==> src/rtl/mod_sumrest_arbiter_if.sv <==
// Requester-side bus of the sum/rest arbiter.
// Both requesters share this bundle:
//   REQ0/REQ1, OP0/OP1, A0/B0, A1/B1 : request, opcode (0 sum, 1 rest) and operands
//   GNT0/GNT1                        : one-cycle accept pulse (combinational in IDLE)
//   SEL, RES, COUT                   : registered mux select, result, carry/borrow
//   DONE0/DONE1                      : one-cycle result-valid pulse to the winner
//   BUSY                             : high whenever the arbiter is not IDLE
// Modport slave is the arbiter side; modport master is the requester side.
interface mod_sumrest_arbiter_if #(
  parameter int unsigned W = 8
);
  logic         REQ0;
  logic         REQ1;
  logic         OP0;
  logic         OP1;
  logic [W-1:0] A0;
  logic [W-1:0] B0;
  logic [W-1:0] A1;
  logic [W-1:0] B1;
  logic         GNT0;
  logic         GNT1;
  logic         SEL;
  logic [W-1:0] RES;
  logic         COUT;
  logic         DONE0;
  logic         DONE1;
  logic         BUSY;

  modport slave (
    input  REQ0, REQ1, OP0, OP1, A0, B0, A1, B1,
    output GNT0, GNT1, SEL, RES, COUT, DONE0, DONE1, BUSY
  );

  modport master (
    output REQ0, REQ1, OP0, OP1, A0, B0, A1, B1,
    input  GNT0, GNT1, SEL, RES, COUT, DONE0, DONE1, BUSY
  );
endinterface

==> src/rtl/mod_sumrest_arbiter.sv <==
// Two-requester round-robin arbiter in front of a shared W-bit add/subtract unit.
// Ports:
//   CLK   : clock, all state on the rising edge
//   RST_N : synchronous active-low reset
//   bus   : mod_sumrest_arbiter_if.slave (requests, operands, grants, results)
// Flow: IDLE (grant + latch operands) -> EXEC (compute) -> DONE (result pulse)
// -> IDLE, giving one operation every three cycles.
module mod_sumrest_arbiter #(
  parameter int unsigned W = 8
) (
  input  logic                  CLK,
  input  logic                  RST_N,
  mod_sumrest_arbiter_if.slave  bus
);

  typedef enum logic [1:0] {
    S_IDLE,
    S_EXEC,
    S_DONE
  } state_t;

  state_t       state_q, state_d;
  logic         last_q, last_d;   // 1: requester 1 was served last
  logic         win_q, win_d;     // latched winner id
  logic         op_q, op_d;
  logic [W-1:0] a_q, a_d;
  logic [W-1:0] b_q, b_d;
  logic         sel_q, sel_d;
  logic [W-1:0] res_q, res_d;
  logic         cout_q, cout_d;
  logic         done0_q, done0_d;
  logic         done1_q, done1_d;
  logic         busy_q, busy_d;

  logic         gnt0, gnt1;
  logic [W:0]   sum_w;
  logic [W:0]   diff_w;

  always_comb begin
    state_d = state_q;
    last_d  = last_q;
    win_d   = win_q;
    op_d    = op_q;
    a_d     = a_q;
    b_d     = b_q;
    sel_d   = sel_q;
    res_d   = res_q;
    cout_d  = cout_q;
    busy_d  = busy_q;
    done0_d = 1'b0;
    done1_d = 1'b0;
    gnt0    = 1'b0;
    gnt1    = 1'b0;

    // One extra bit: MSB is the carry for the sum and the borrow (A<B) for
    // the rest, since |A-B| < 2^W.
    sum_w  = {1'b0, a_q} + {1'b0, b_q};
    diff_w = {1'b0, a_q} - {1'b0, b_q};

    case (state_q)
      S_IDLE: begin
        if (RST_N) begin
          // Requester 0 wins alone, or on a tie when requester 1 went last.
          if (bus.REQ0 && (!bus.REQ1 || last_q)) begin
            gnt0 = 1'b1;
          end else if (bus.REQ1) begin
            gnt1 = 1'b1;
          end
        end
        if (gnt0 || gnt1) begin
          win_d   = gnt1;
          last_d  = gnt1;
          op_d    = gnt1 ? bus.OP1 : bus.OP0;
          a_d     = gnt1 ? bus.A1  : bus.A0;
          b_d     = gnt1 ? bus.B1  : bus.B0;
          sel_d   = gnt1 ? bus.OP1 : bus.OP0;
          busy_d  = 1'b1;
          state_d = S_EXEC;
        end
      end
      S_EXEC: begin
        res_d   = op_q ? diff_w[W-1:0] : sum_w[W-1:0];
        cout_d  = op_q ? diff_w[W]     : sum_w[W];
        done0_d = ~win_q;
        done1_d = win_q;
        state_d = S_DONE;
      end
      S_DONE: begin
        busy_d  = 1'b0;
        state_d = S_IDLE;
      end
      default: begin
        busy_d  = 1'b0;
        state_d = S_IDLE;
      end
    endcase
  end

  always_ff @(posedge CLK) begin
    if (!RST_N) begin
      state_q <= S_IDLE;
      last_q  <= 1'b1;
      win_q   <= 1'b0;
      op_q    <= 1'b0;
      a_q     <= '0;
      b_q     <= '0;
      sel_q   <= 1'b0;
      res_q   <= '0;
      cout_q  <= 1'b0;
      done0_q <= 1'b0;
      done1_q <= 1'b0;
      busy_q  <= 1'b0;
    end else begin
      state_q <= state_d;
      last_q  <= last_d;
      win_q   <= win_d;
      op_q    <= op_d;
      a_q     <= a_d;
      b_q     <= b_d;
      sel_q   <= sel_d;
      res_q   <= res_d;
      cout_q  <= cout_d;
      done0_q <= done0_d;
      done1_q <= done1_d;
      busy_q  <= busy_d;
    end
  end

  assign bus.GNT0  = gnt0;
  assign bus.GNT1  = gnt1;
  assign bus.SEL   = sel_q;
  assign bus.RES   = res_q;
  assign bus.COUT  = cout_q;
  assign bus.DONE0 = done0_q;
  assign bus.DONE1 = done1_q;
  assign bus.BUSY  = busy_q;

endmodule

==> src/flat_wrapper.sv <==
// flat-port wrapper written by rule: the top's interface ports become plain ports
module mod_sumrest_arbiter_flat 
#(
  parameter int unsigned W = 8
)
  (CLK, RST_N, bus_REQ0, bus_REQ1, bus_OP0, bus_OP1, bus_A0, bus_B0, bus_A1, bus_B1, bus_GNT0, bus_GNT1, bus_SEL, bus_RES, bus_COUT, bus_DONE0, bus_DONE1, bus_BUSY);
  mod_sumrest_arbiter_if #(.W(W)) bus_i ();
  input  logic CLK;
  input  logic RST_N;
  input wire logic [$bits(bus_i.REQ0)-1:0] bus_REQ0;
  input wire logic [$bits(bus_i.REQ1)-1:0] bus_REQ1;
  input wire logic [$bits(bus_i.OP0)-1:0] bus_OP0;
  input wire logic [$bits(bus_i.OP1)-1:0] bus_OP1;
  input wire logic [$bits(bus_i.A0)-1:0] bus_A0;
  input wire logic [$bits(bus_i.B0)-1:0] bus_B0;
  input wire logic [$bits(bus_i.A1)-1:0] bus_A1;
  input wire logic [$bits(bus_i.B1)-1:0] bus_B1;
  output wire logic [$bits(bus_i.GNT0)-1:0] bus_GNT0;
  output wire logic [$bits(bus_i.GNT1)-1:0] bus_GNT1;
  output wire logic [$bits(bus_i.SEL)-1:0] bus_SEL;
  output wire logic [$bits(bus_i.RES)-1:0] bus_RES;
  output wire logic [$bits(bus_i.COUT)-1:0] bus_COUT;
  output wire logic [$bits(bus_i.DONE0)-1:0] bus_DONE0;
  output wire logic [$bits(bus_i.DONE1)-1:0] bus_DONE1;
  output wire logic [$bits(bus_i.BUSY)-1:0] bus_BUSY;
  assign bus_i.REQ0 = bus_REQ0;
  assign bus_i.REQ1 = bus_REQ1;
  assign bus_i.OP0 = bus_OP0;
  assign bus_i.OP1 = bus_OP1;
  assign bus_i.A0 = bus_A0;
  assign bus_i.B0 = bus_B0;
  assign bus_i.A1 = bus_A1;
  assign bus_i.B1 = bus_B1;
  assign bus_GNT0 = bus_i.GNT0;
  assign bus_GNT1 = bus_i.GNT1;
  assign bus_SEL = bus_i.SEL;
  assign bus_RES = bus_i.RES;
  assign bus_COUT = bus_i.COUT;
  assign bus_DONE0 = bus_i.DONE0;
  assign bus_DONE1 = bus_i.DONE1;
  assign bus_BUSY = bus_i.BUSY;
  mod_sumrest_arbiter #(.W(W)) u_core (.CLK(CLK), .RST_N(RST_N), .bus(bus_i));
endmodule
==> config.mk <==
export PLATFORM = ihp-sg13g2
export DESIGN_NAME = mod_sumrest_arbiter_flat
export DESIGN_NICKNAME = d
export VERILOG_FILES = /design/src/rtl/mod_sumrest_arbiter_if.sv /design/src/rtl/mod_sumrest_arbiter.sv /design/src/flat_wrapper.sv
export SDC_FILE = /design/constraint.sdc
export NUM_CORES = 1
export LEC_CHECK = 0
export BUFFER_PORTS_ARGS = -buffer_cell sg13g2_buf_2
export CAP_MARGIN = 25
export CORE_ASPECT_RATIO = 1.75
export CORE_MARGIN = 35
export CORE_UTILIZATION = 38
export DETAILED_ROUTE_END_ITERATION = 10
export HOLD_SLACK_MARGIN = 0.15
export PLACE_DENSITY = 0.68
export SYNTH_ARGS = -nofsm -noshare
export SYNTH_HDL_FRONTEND = slang
export SYNTH_SLANG_ARGS = --single-unit
export TNS_END_PERCENT = 1
==> constraint.sdc <==
create_clock -name CLK -period 1.3 [get_ports CLK]
set_input_delay 0.26 -clock CLK [delete_from_list [all_inputs] [get_ports CLK]]
set_output_delay 0.26 -clock CLK [all_outputs]
set_load 0.01 [all_outputs]
== Word-level counts from Yosys, hierarchy flattened ==
Cells that the tools add are included.

* Add/subtract/negate cells: 2
* Multipliers: 0
* Divide/modulo/power cells: 0
* $lt $le $gt $ge: 0
* Equal/unequal tests: 2
* Shift-type cells: 0
* Muxes and demuxes: 18
* Bitwise gates (word level): 2
* Reduce and logical (&&, ||, !) cells: 8

{| class="wikitable"
|+ Operators with widths
! operator !! number
|-
| 8-bit 2-to-1 mux || 3
|-
| 1-bit 2-to-1 mux || 12
|-
| 8-bit by 8-bit adder with 9-bit output || 1
|-
| 8-bit by 8-bit subtractor with 9-bit output || 1
|-
| 2-bit AND reduction || 3
|-
| 2-bit case mux with 2 select lines || 1
|-
| 2-bit by 1-bit == test with 1-bit output (second input constant) || 1
|-
| 2-bit logical NOT || 1
|-
| 1-bit logical OR || 2
|-
| 2-bit 2-to-1 mux || 1
|-
| 2-bit by 1-bit != test with 1-bit output (second input constant) || 1
|-
| 1-bit NOT || 2
|-
| 1-bit case mux with 2 select lines || 1
|-
| 1-bit logical AND || 1
|-
| 1-bit logical NOT || 1
|}

* Register bits: 33
* Bits in latches: 0
* Memory bits (writable): 0
* Memory bits (read-only): 0
* Output and inout port bits: 15
* Logic and storage cells: 43
* Memories: 0

== Logic depth before layout (Yosys ltp) ==
Gate-level depths: netlist of the first run.

* Word-level depth: 9
* Depth in mapped cells: 9
* Mapped depth without buffers: 7

== Worst setup path after synthesis of the first run ==
Ideal clock, no wire load.

* Kind: register to register
* From: register u_core.b_q[1]
* To: register u_core.res_q[5], in the netlist u_core.bus.RES[5]
* Data arrival time: 1157 ps
* Required time: 1171 ps
* Path slack: 15 ps
* Cell stages (with the launch flop): 8
* Buffers on the path: 0
* Path through: dfrbpq_1 -> nand2b_2 -> a221oi_1 -> o21ai_1 -> and3_1 -> a221oi_1 -> xnor2_1 -> a21oi_1

* Longest elaborated chain between the ends: 2
* Elaborated cells on any way between the ends: 3
* Those cells by class: 2 x add/sub; 1 x mux

{| class="wikitable"
|+ Ends and longest elaborated chain
! item !! RTL line !! RTL
|-
| start, declared || mod_sumrest_arbiter.sv:27 || <nowiki>logic [W-1:0] b_q, b_d;</nowiki>
|-
| start signal, assigned || mod_sumrest_arbiter.sv:106 || <nowiki>b_q <= '0;</nowiki>
|-
| start signal, assigned || mod_sumrest_arbiter.sv:119 || <nowiki>b_q <= b_d;</nowiki>
|-
| 8-bit by 8-bit adder with 9-bit output or 8-bit by 8-bit subtractor with 9-bit output (tied branches) || mod_sumrest_arbiter.sv:57, mod_sumrest_arbiter.sv:58 ||
|-
| 8-bit 2-to-1 mux * || mod_sumrest_arbiter.sv:82 || <nowiki>res_d = op_q ? diff_w[W-1:0] : sum_w[W-1:0];</nowiki>
|-
| end signal, assigned || mod_sumrest_arbiter.sv:121 || <nowiki>res_q <= res_d;</nowiki>
|-
| end, declared || mod_sumrest_arbiter.sv:29 || <nowiki>logic [W-1:0] res_q, res_d;</nowiki>
|}

Every way passes the cells marked *; elsewhere a longest branch is shown, timed or not.
A chain may end at the register's enable or synchronous reset.

== Final worst setup path of the first run ==
* From: register u_core.b_q[0]
* To: register u_core.res_q[5], in the netlist u_core.bus.RES[5]

Same word-level chain as after synthesis.

==> flow_metrics.py, run 1 <==
metrics = {
    "clock_tree": {
        "cts_bufs_inserted": 9,
        "cts_tree": "done",
        "clk_pin_slew_ns": 0.04,
        "cts.sink_count": 33,
        "cts-root-buf": "sg13g2_buf_4",
        "clock_tree.buffer_depth": 2,
        "clock_latency_on_the_worst_skew_pair_ns": 0.23,
        "ctsHoldBuffers": 0,
        "htreeDepth": 3,
    },
    "layout": {
        "final_core_utilization": 0.509,
        "drive_above_1_share": 0.208,
        "antenna-diode-count": 0,
        "flow.area_growth_from_synthesis_pct": 30.7,
        "fin_nets": 456,
    },
    "synth": {
        "syn_area_um2": 3980,
        "avgSynthCellArea_um2": 14.0,
        "synth_area_leaders": "sg13g2_dfrbpq_1 (41%), sg13g2_nor2_1 (6.4%), sg13g2_o21ai_1 (6.4%), sg13g2_nor2b_1 (5.9%), sg13g2_nor3_1 (5.5%)",
        "synth-seq-cells": 33,
        "post_synth_inst_count": 285,
        "yosysUniqueCellTypes": 30,
        "synth.yosys.seq_area_share": 0.406,
        "synth_top_area_share": 0.406,
        "yosys_warnings": 1,
        "synth_top_area_cell": "sg13g2_dfrbpq_1",
    },
    "floorplan": {
        "die_w_um": 147,
        "start_util": 0.389,
        "fp.coreArea_um2": 10200,
        "tap_cells": 0,
        "die_ht_um": 205,
        "fp.dieArea_um2": 30300,
        "fp-row-count": 35,
        "io_pins": 53,
    },
    "pwr": {
        "report.power.total_mw": 2.75,
        "switching_share": 0.242,
        "total_switching_power_uw": 667,
        "seqPwrFrac": 0.571,
        "power.combinational.fraction": 0.238,
        "power.clock.fraction": 0.191,
        "power_density_nw_per_um2": 529,
        "power_internal_mw": 2.09,
        "worst_ir_drop_vdd_mv": 6.21,
        "p_leak_nw": 328,
    },
    "route": {
        "routedWlPerCell_um": 22.1,
        "detailroute.via_count": 2309,
        "first_pass_iters": 4,
        "vias_per_cell": 5.46,
        "detail_route.drc_violations": 0,
        "initialDrtViolationCount": 154,
        "postRouteWirelength_um": 9350,
        "detail-route-antenna-nets": 0,
    },
    "critical_path": {
        "timing_worst_setup_path_type": "reg2reg",
        "cp_launch_type": "flop",
        "crit_fanout": 5,
        "crit_path_cells": "buf_1, a22oi_1, o21ai_1, buf_2, a21o_1, and4_1, a221oi_1, xnor2_1, a21oi_1",
        "crit_slowest_cell": "sg13g2_dfrbpq_1",
        "worst_setup_path_end_kind": "flop",
        "crit_required_ns": 1.41,
        "cp_top_family": "compound AO/OA/AOI/OAI gates",
        "worst-endpoint-arrival_ns": 1.45,
        "critical_path.max_stage_delay_ns": 0.18,
        "path_buf_inv": 2,
    },
    "outcome": {
        "violations_in_the_final_reports": "setup timing",
        "outcome": "finished with violations",
    },
    "timing": {
        "fanout_violations": 0,
        "slew_violations": 0,
        "slew_headroom": 0.910,
        "tightestPinTransition_ns": 0.225,
        "unrepaired_setup_endpoints_after_global_routing": "yes",
        "final-setup-viol-count": 5,
        "finalCritPeriodShare": 1.03,
        "hold_viol": 0,
        "layout_min_cycle_time_ns": 1.34,
        "final.setup.worst_slack_ns": -0.0418,
        "max_freq_mhz": 745,
        "fin_skew_ns": 0.00296,
        "fin_setup_tns_ns": -0.142,
    },
    "grt": {
        "gr-total-overflow": 0,
        "grt_pass1_wl_um": 14200,
        "global_route_total_usage_across_every_layer": 0.0428,
        "grt_pass1_vias": 2208,
        "grt_antenna_before_repair": 0,
        "grt_max_degree": 9,
    },
    "run": {
        "max_cap_violations": 0,
    },
    "place": {
        "routabilityCongestion": 0.510,
        "hpwlAfterDp_um": 7650,
        "io_buffer_count": 52,
    },
    "min_path": {
        "path_class_of_the_lowest_slack_min_delay_path": "in2reg",
    },
}
-- metrics by stage --
step	cell area [um^2]	hold slack (ns)	setup slack (ns)	cells
finish	5200	0.196	-0.0418	423
global route	5200	0.175	-0.142	423
CTS	5170	0.188	-0.0360	423
detailed placement	4920	0.283	-0.0851	399
global placement	4910	0.282	-0.0545	398
floorplan	4210	0.249	0.0147	317
-- cells in the final DEF (no fill, tap or decap), drive strengths merged, types with 5 or more instances in the layout --
cell	count
a21o	5
a21oi	19
a221oi	14
a22oi	6
and2	5
buf	116
dfrbpq	33
inv	18
nand2	22
nand2b	8
nand3	6
nor2	35
nor2b	26
nor3	24
o21ai	28
or2	5
tiehi	33
xnor2	6
-- kinds of logic (layout without fill, tap and decap cells) --
family	Yosys count	after routing	synth area share
AO/OA/AOI/OAI	72	72	0.192
XOR/XNOR	10	10	0.0365
buffers and inverters	28	134	0.0547
flip-flops	33	33	0.406
other	1	33	0.00182
AND/OR/NAND/NOR	141	141	0.309
-- power by group through the flow --
stage | Sequential (mW) | Clock, mW | Combinational, mW
final | 1.57 | 0.526 | 0.656
after CTS | 1.57 | 0.544 | 0.648
after detailed placement | 1.58 | 0 | 0.614
after global routing | 1.58 | 0.593 | 0.730
after global placement | 1.58 | 0 | 0.600
after floorplan | 1.58 | 0 | 0.395
-- registers in the layout (all words and copies together), names as in the netlist --
name,cells
u_core.state_q,2
u_core.bus.COUT,1
u_core.bus.BUSY,1
u_core.bus.DONE1,1
u_core.bus.RES,8
u_core.b_q,8
u_core.a_q,8
u_core.op_q,1
u_core.bus.DONE0,1
u_core.win_q,1
u_core.last_q,1
-- cells in the mapped netlist, drive strengths merged --
library cell	instances
a21o	5
a21oi	19
a221oi	14
a22oi	6
and2	5
and3	2
and4	3
buf	17
dfrbpq	33
inv	11
nand2	22
nand2b	8
nand3	6
nand4	1
nor2	35
nor2b	26
nor3	24
nor4	3
o21ai	28
or2	5
or3	1
tiehi	1
xnor2	6
xor2	4
-- worst paths after layout --
kind                         from                 to  slack (ns)  cells past startpoint
hold / removal              RST_N      u_core.last_q        0.20                      2
hold reg to reg   u_core.bus.COUT    u_core.bus.COUT        0.29                      2
setup / recovery    u_core.b_q[0]  u_core.bus.RES[5]       -0.04                      9
setup reg to reg    u_core.b_q[0]  u_core.bus.RES[5]       -0.04                      9
-- cell type report --
cell class / instances / area (um^2)
Sequential cell: 33 / 1620
Clock inverter: 7 / 38.1
Fill cell: 654 / 5020
Inverter: 11 / 61.7
Clock buffer: 9 / 131
Multi-Input combinational cell: 223 / 2170
Timing Repair Buffer: 107 / 940
Tie cell: 33 / 240
-- per-layer routing --
layer   vias to the layer above  wire length, um  GRT usage
Metal5                        -               36          0
Metal4                        2              252   0.000736
Metal1                     1260                -          -
Metal2                      989             5290      0.115
Metal3                       58             3780     0.0614
-- repair_timing --
item                                   CTS  global route
gates resized for setup                  7             9
pin swaps                               11             9
endpoints found under the hold margin    0             0
setup endpoints to repair                5            13
cloned                                   0             0
setup buffers                            8             0
Note: power is estimated with default switching activity, not from simulation.
==> run 2, diff against run 1 <==
- ABC_AREA: not set -> 1
- PLACE_DENSITY: 0.68 -> 0.69
==> flow_metrics.py, run 2 <==
metrics = {
    "outcome": {
        "outcome": "finished with violations",
        "violations_in_the_final_reports": "setup timing",
    },
    "clock_tree": {
        "cts-root-buf": "sg13g2_buf_4",
        "cts_tree": "done",
        "clock_latency_on_the_worst_skew_pair_ns": 0.22,
        "cts.sink_count": 33,
        "cts_bufs_inserted": 9,
        "clock_tree.buffer_depth": 2,
        "clk_pin_slew_ns": 0.04,
        "htreeDepth": 3,
    },
    "pwr": {
        "total_switching_power_uw": 556,
        "seqPwrFrac": 0.610,
        "switching_share": 0.218,
        "power_density_nw_per_um2": 555,
        "worst_ir_drop_vdd_mv": 5.47,
        "power.clock.fraction": 0.201,
        "power_internal_mw": 2.00,
        "p_leak_nw": 296,
        "power.combinational.fraction": 0.189,
    },
    "timing": {
        "finalCritPeriodShare": 1.01,
        "layout_min_cycle_time_ns": 1.31,
        "slew_violations": 0,
        "final-setup-viol-count": 2,
        "fanout_violations": 0,
        "fin_skew_ns": 0.00633,
        "hold_viol": 0,
        "tightestPinTransition_ns": 0.179,
        "unrepaired_setup_endpoints_after_global_routing": "yes",
        "fin_hold_ws_ns": 0.248,
        "slew_headroom": 0.928,
        "final.setup.worst_slack_ns": -0.00683,
        "fin_setup_tns_ns": -0.0119,
        "max_freq_mhz": 765,
    },
    "critical_path": {
        "critical_path.max_stage_delay_ns": 0.21,
        "crit_path_cells": "inv_4, nor2_2, a21oi_2, o21ai_1, a21oi_2, o21ai_1, a21oi_2, nand2_2, nand2_2, nand2_2, nand2b_2, nor2b_2, nor2b_2",
        "worst-endpoint-arrival_ns": 1.41,
        "crit_required_ns": 1.41,
        "cp_top_family": "compound AO/OA/AOI/OAI gates",
        "worst_setup_path_end_kind": "flop",
        "cp_launch_type": "flop",
        "crit_fanout": 4,
        "reg2reg_setup_slack_ns": -0.007,
        "crit_slowest_cell": "sg13g2_dfrbpq_2",
        "path_buf_inv": 1,
        "timing_worst_setup_path_type": "reg2reg",
    },
    "synth": {
        "synth.yosys.seq_area_share": 0.452,
        "yosysUniqueCellTypes": 24,
        "synth_top_area_share": 0.452,
        "yosysMostFrequentCell": "sg13g2_a21oi_1",
        "yosys_warnings": 1,
        "synthFlopType": "sg13g2_dfrbpq_1",
        "synthTopCellsByCount": "sg13g2_a21oi_1 (44), sg13g2_dfrbpq_1 (33), sg13g2_nand2_1 (29), sg13g2_o21ai_1 (29), sg13g2_nor2b_1 (21)",
        "post_synth_inst_count": 254,
        "synth-seq-cells": 33,
        "avgSynthCellArea_um2": 14.1,
        "syn_area_um2": 3580,
        "synth_area_leaders": "sg13g2_dfrbpq_1 (45%), sg13g2_a21oi_1 (11%), sg13g2_o21ai_1 (7.4%), sg13g2_nand2_1 (5.9%), sg13g2_nor2b_1 (5.3%)",
        "synth_top_area_cell": "sg13g2_dfrbpq_1",
    },
    "layout": {
        "fin_nets": 404,
        "sequential_cell_area_um2": 1620,
        "flow.area_growth_from_synthesis_pct": 28.8,
        "final_cells": 371,
        "layout_common_cells": "sg13g2_buf_2 (53), sg13g2_a21oi_1 (43), sg13g2_tiehi (33)",
        "layout_commonest_cell": "sg13g2_buf_2",
        "final_core_utilization": 0.506,
        "final.fill_count": 578,
        "antenna-diode-count": 0,
        "multi_input_comb_area_um2": 1740,
        "drive_above_1_share": 0.256,
    },
    "grt": {
        "global_route_total_usage_across_every_layer": 0.0370,
        "grt_pass1_vias": 1726,
        "grt_antenna_before_repair": 0,
        "grt_pass1_wl_um": 11100,
        "grt_max_degree": 9,
        "gr-total-overflow": 0,
    },
    "floorplan": {
        "fp.dieArea_um2": 28400,
        "die_ht_um": 198,
        "start_util": 0.393,
        "fp-row-count": 33,
        "tap_cells": 0,
        "die_w_um": 143,
        "io_pins": 53,
        "fp.coreArea_um2": 9100,
    },
    "route": {
        "detail_route.drc_violations": 0,
        "routedWlPerCell_um": 20.3,
        "detail-route-antenna-nets": 0,
        "first_pass_iters": 4,
        "postRouteWirelength_um": 7540,
        "vias_per_cell": 4.81,
        "detailroute.via_count": 1786,
        "initialDrtViolationCount": 42,
    },
    "place": {
        "io_buffer_count": 52,
        "routabilityCongestion": 0.523,
        "dpl_worst_slack_ns": -0.0679,
        "dp.cells": 351,
        "hpwlAfterDp_um": 6350,
    },
    "min_path": {
        "path_class_of_the_lowest_slack_min_delay_path": "in2reg",
    },
    "run": {
        "max_cap_violations": 0,
    },
}
==> run 2: repair_timing <==
item / in CTS / in global routing
setup buffers: 3 / 1
endpoints found under the setup margin: 3 / 4
resized for setup: 7 / 0
hold buffers: 0 / 0
pin swaps: 6 / 2
==> run 2: stage by stage <==
| stage | total power [mW] | cell area (um^2) |
|---|---|---|
| 4_1_cts | 2.57 | 4600 |
| 6_report | 2.55 | 4600 |
| 3_3_place_gp | 2.02 | 4390 |
| 5_1_grt | 2.69 | 4600 |
| 3_5_place_dp | 2.03 | 4390 |
| 2_1_floorplan | 1.87 | 3810 |
==> run 2: cell type report <==
class                      instances  area share
clock buffer                       9      0.0284
clock inverter                     7     0.00827
inverter                          24      0.0307
multi-input combinational        185       0.378
sequential                        33       0.352
tie                               33      0.0520
timing repair buffer              80       0.151
==> run 2: power groups by stage <==
stage               logic [mW]  clock network [mW]  registers, mW
floorplan                0.299                   0           1.57
global placement         0.454                   0           1.57
detailed placement       0.465                   0           1.57
CTS                      0.483               0.533           1.56
global route             0.540               0.581           1.56
finish                   0.483               0.513           1.56
==> run 2: logic make-up after synthesis <==
kind of cell           after synthesis  synth area share
buffers and inverters               35            0.0629
other                                1           0.00203
AO/OA/AOI/OAI                       82             0.215
AND/OR/NAND/NOR                     94             0.231
flip-flops                          33             0.452
XOR/XNOR                             9            0.0365
==> run 2: path summary, 6_finish.rpt <==
check                      end  depth (start not counted)           from
max reg2reg  u_core.bus.RES[7]                         13  u_core.a_q[1]
min              u_core.a_q[0]                          3      bus_A1[0]
min reg2reg   u_core.bus.DONE0                          1   u_core.win_q
max          u_core.bus.RES[7]                         13  u_core.a_q[1]
==> run 2: metal layers <==
metal	vias to the layer above	share of wire	wire, um	track usage
Metal2	718	0.59	4450	0.0995
Metal3	14	0.40	2990	0.0531
Metal1	1054	-	-	-
Metal5	-	0	0	0
Metal4	0	0.014	105	0
==> run 2: worst register-to-register path, delay by kind of cell (launching register included) <==
family                 cells  stage delay [ns]
AND/OR/NAND/NOR            7             0.34
AO/OA/AOI/OAI              5             0.60
buffers and inverters      1             0.04
flip-flops                 1             0.21
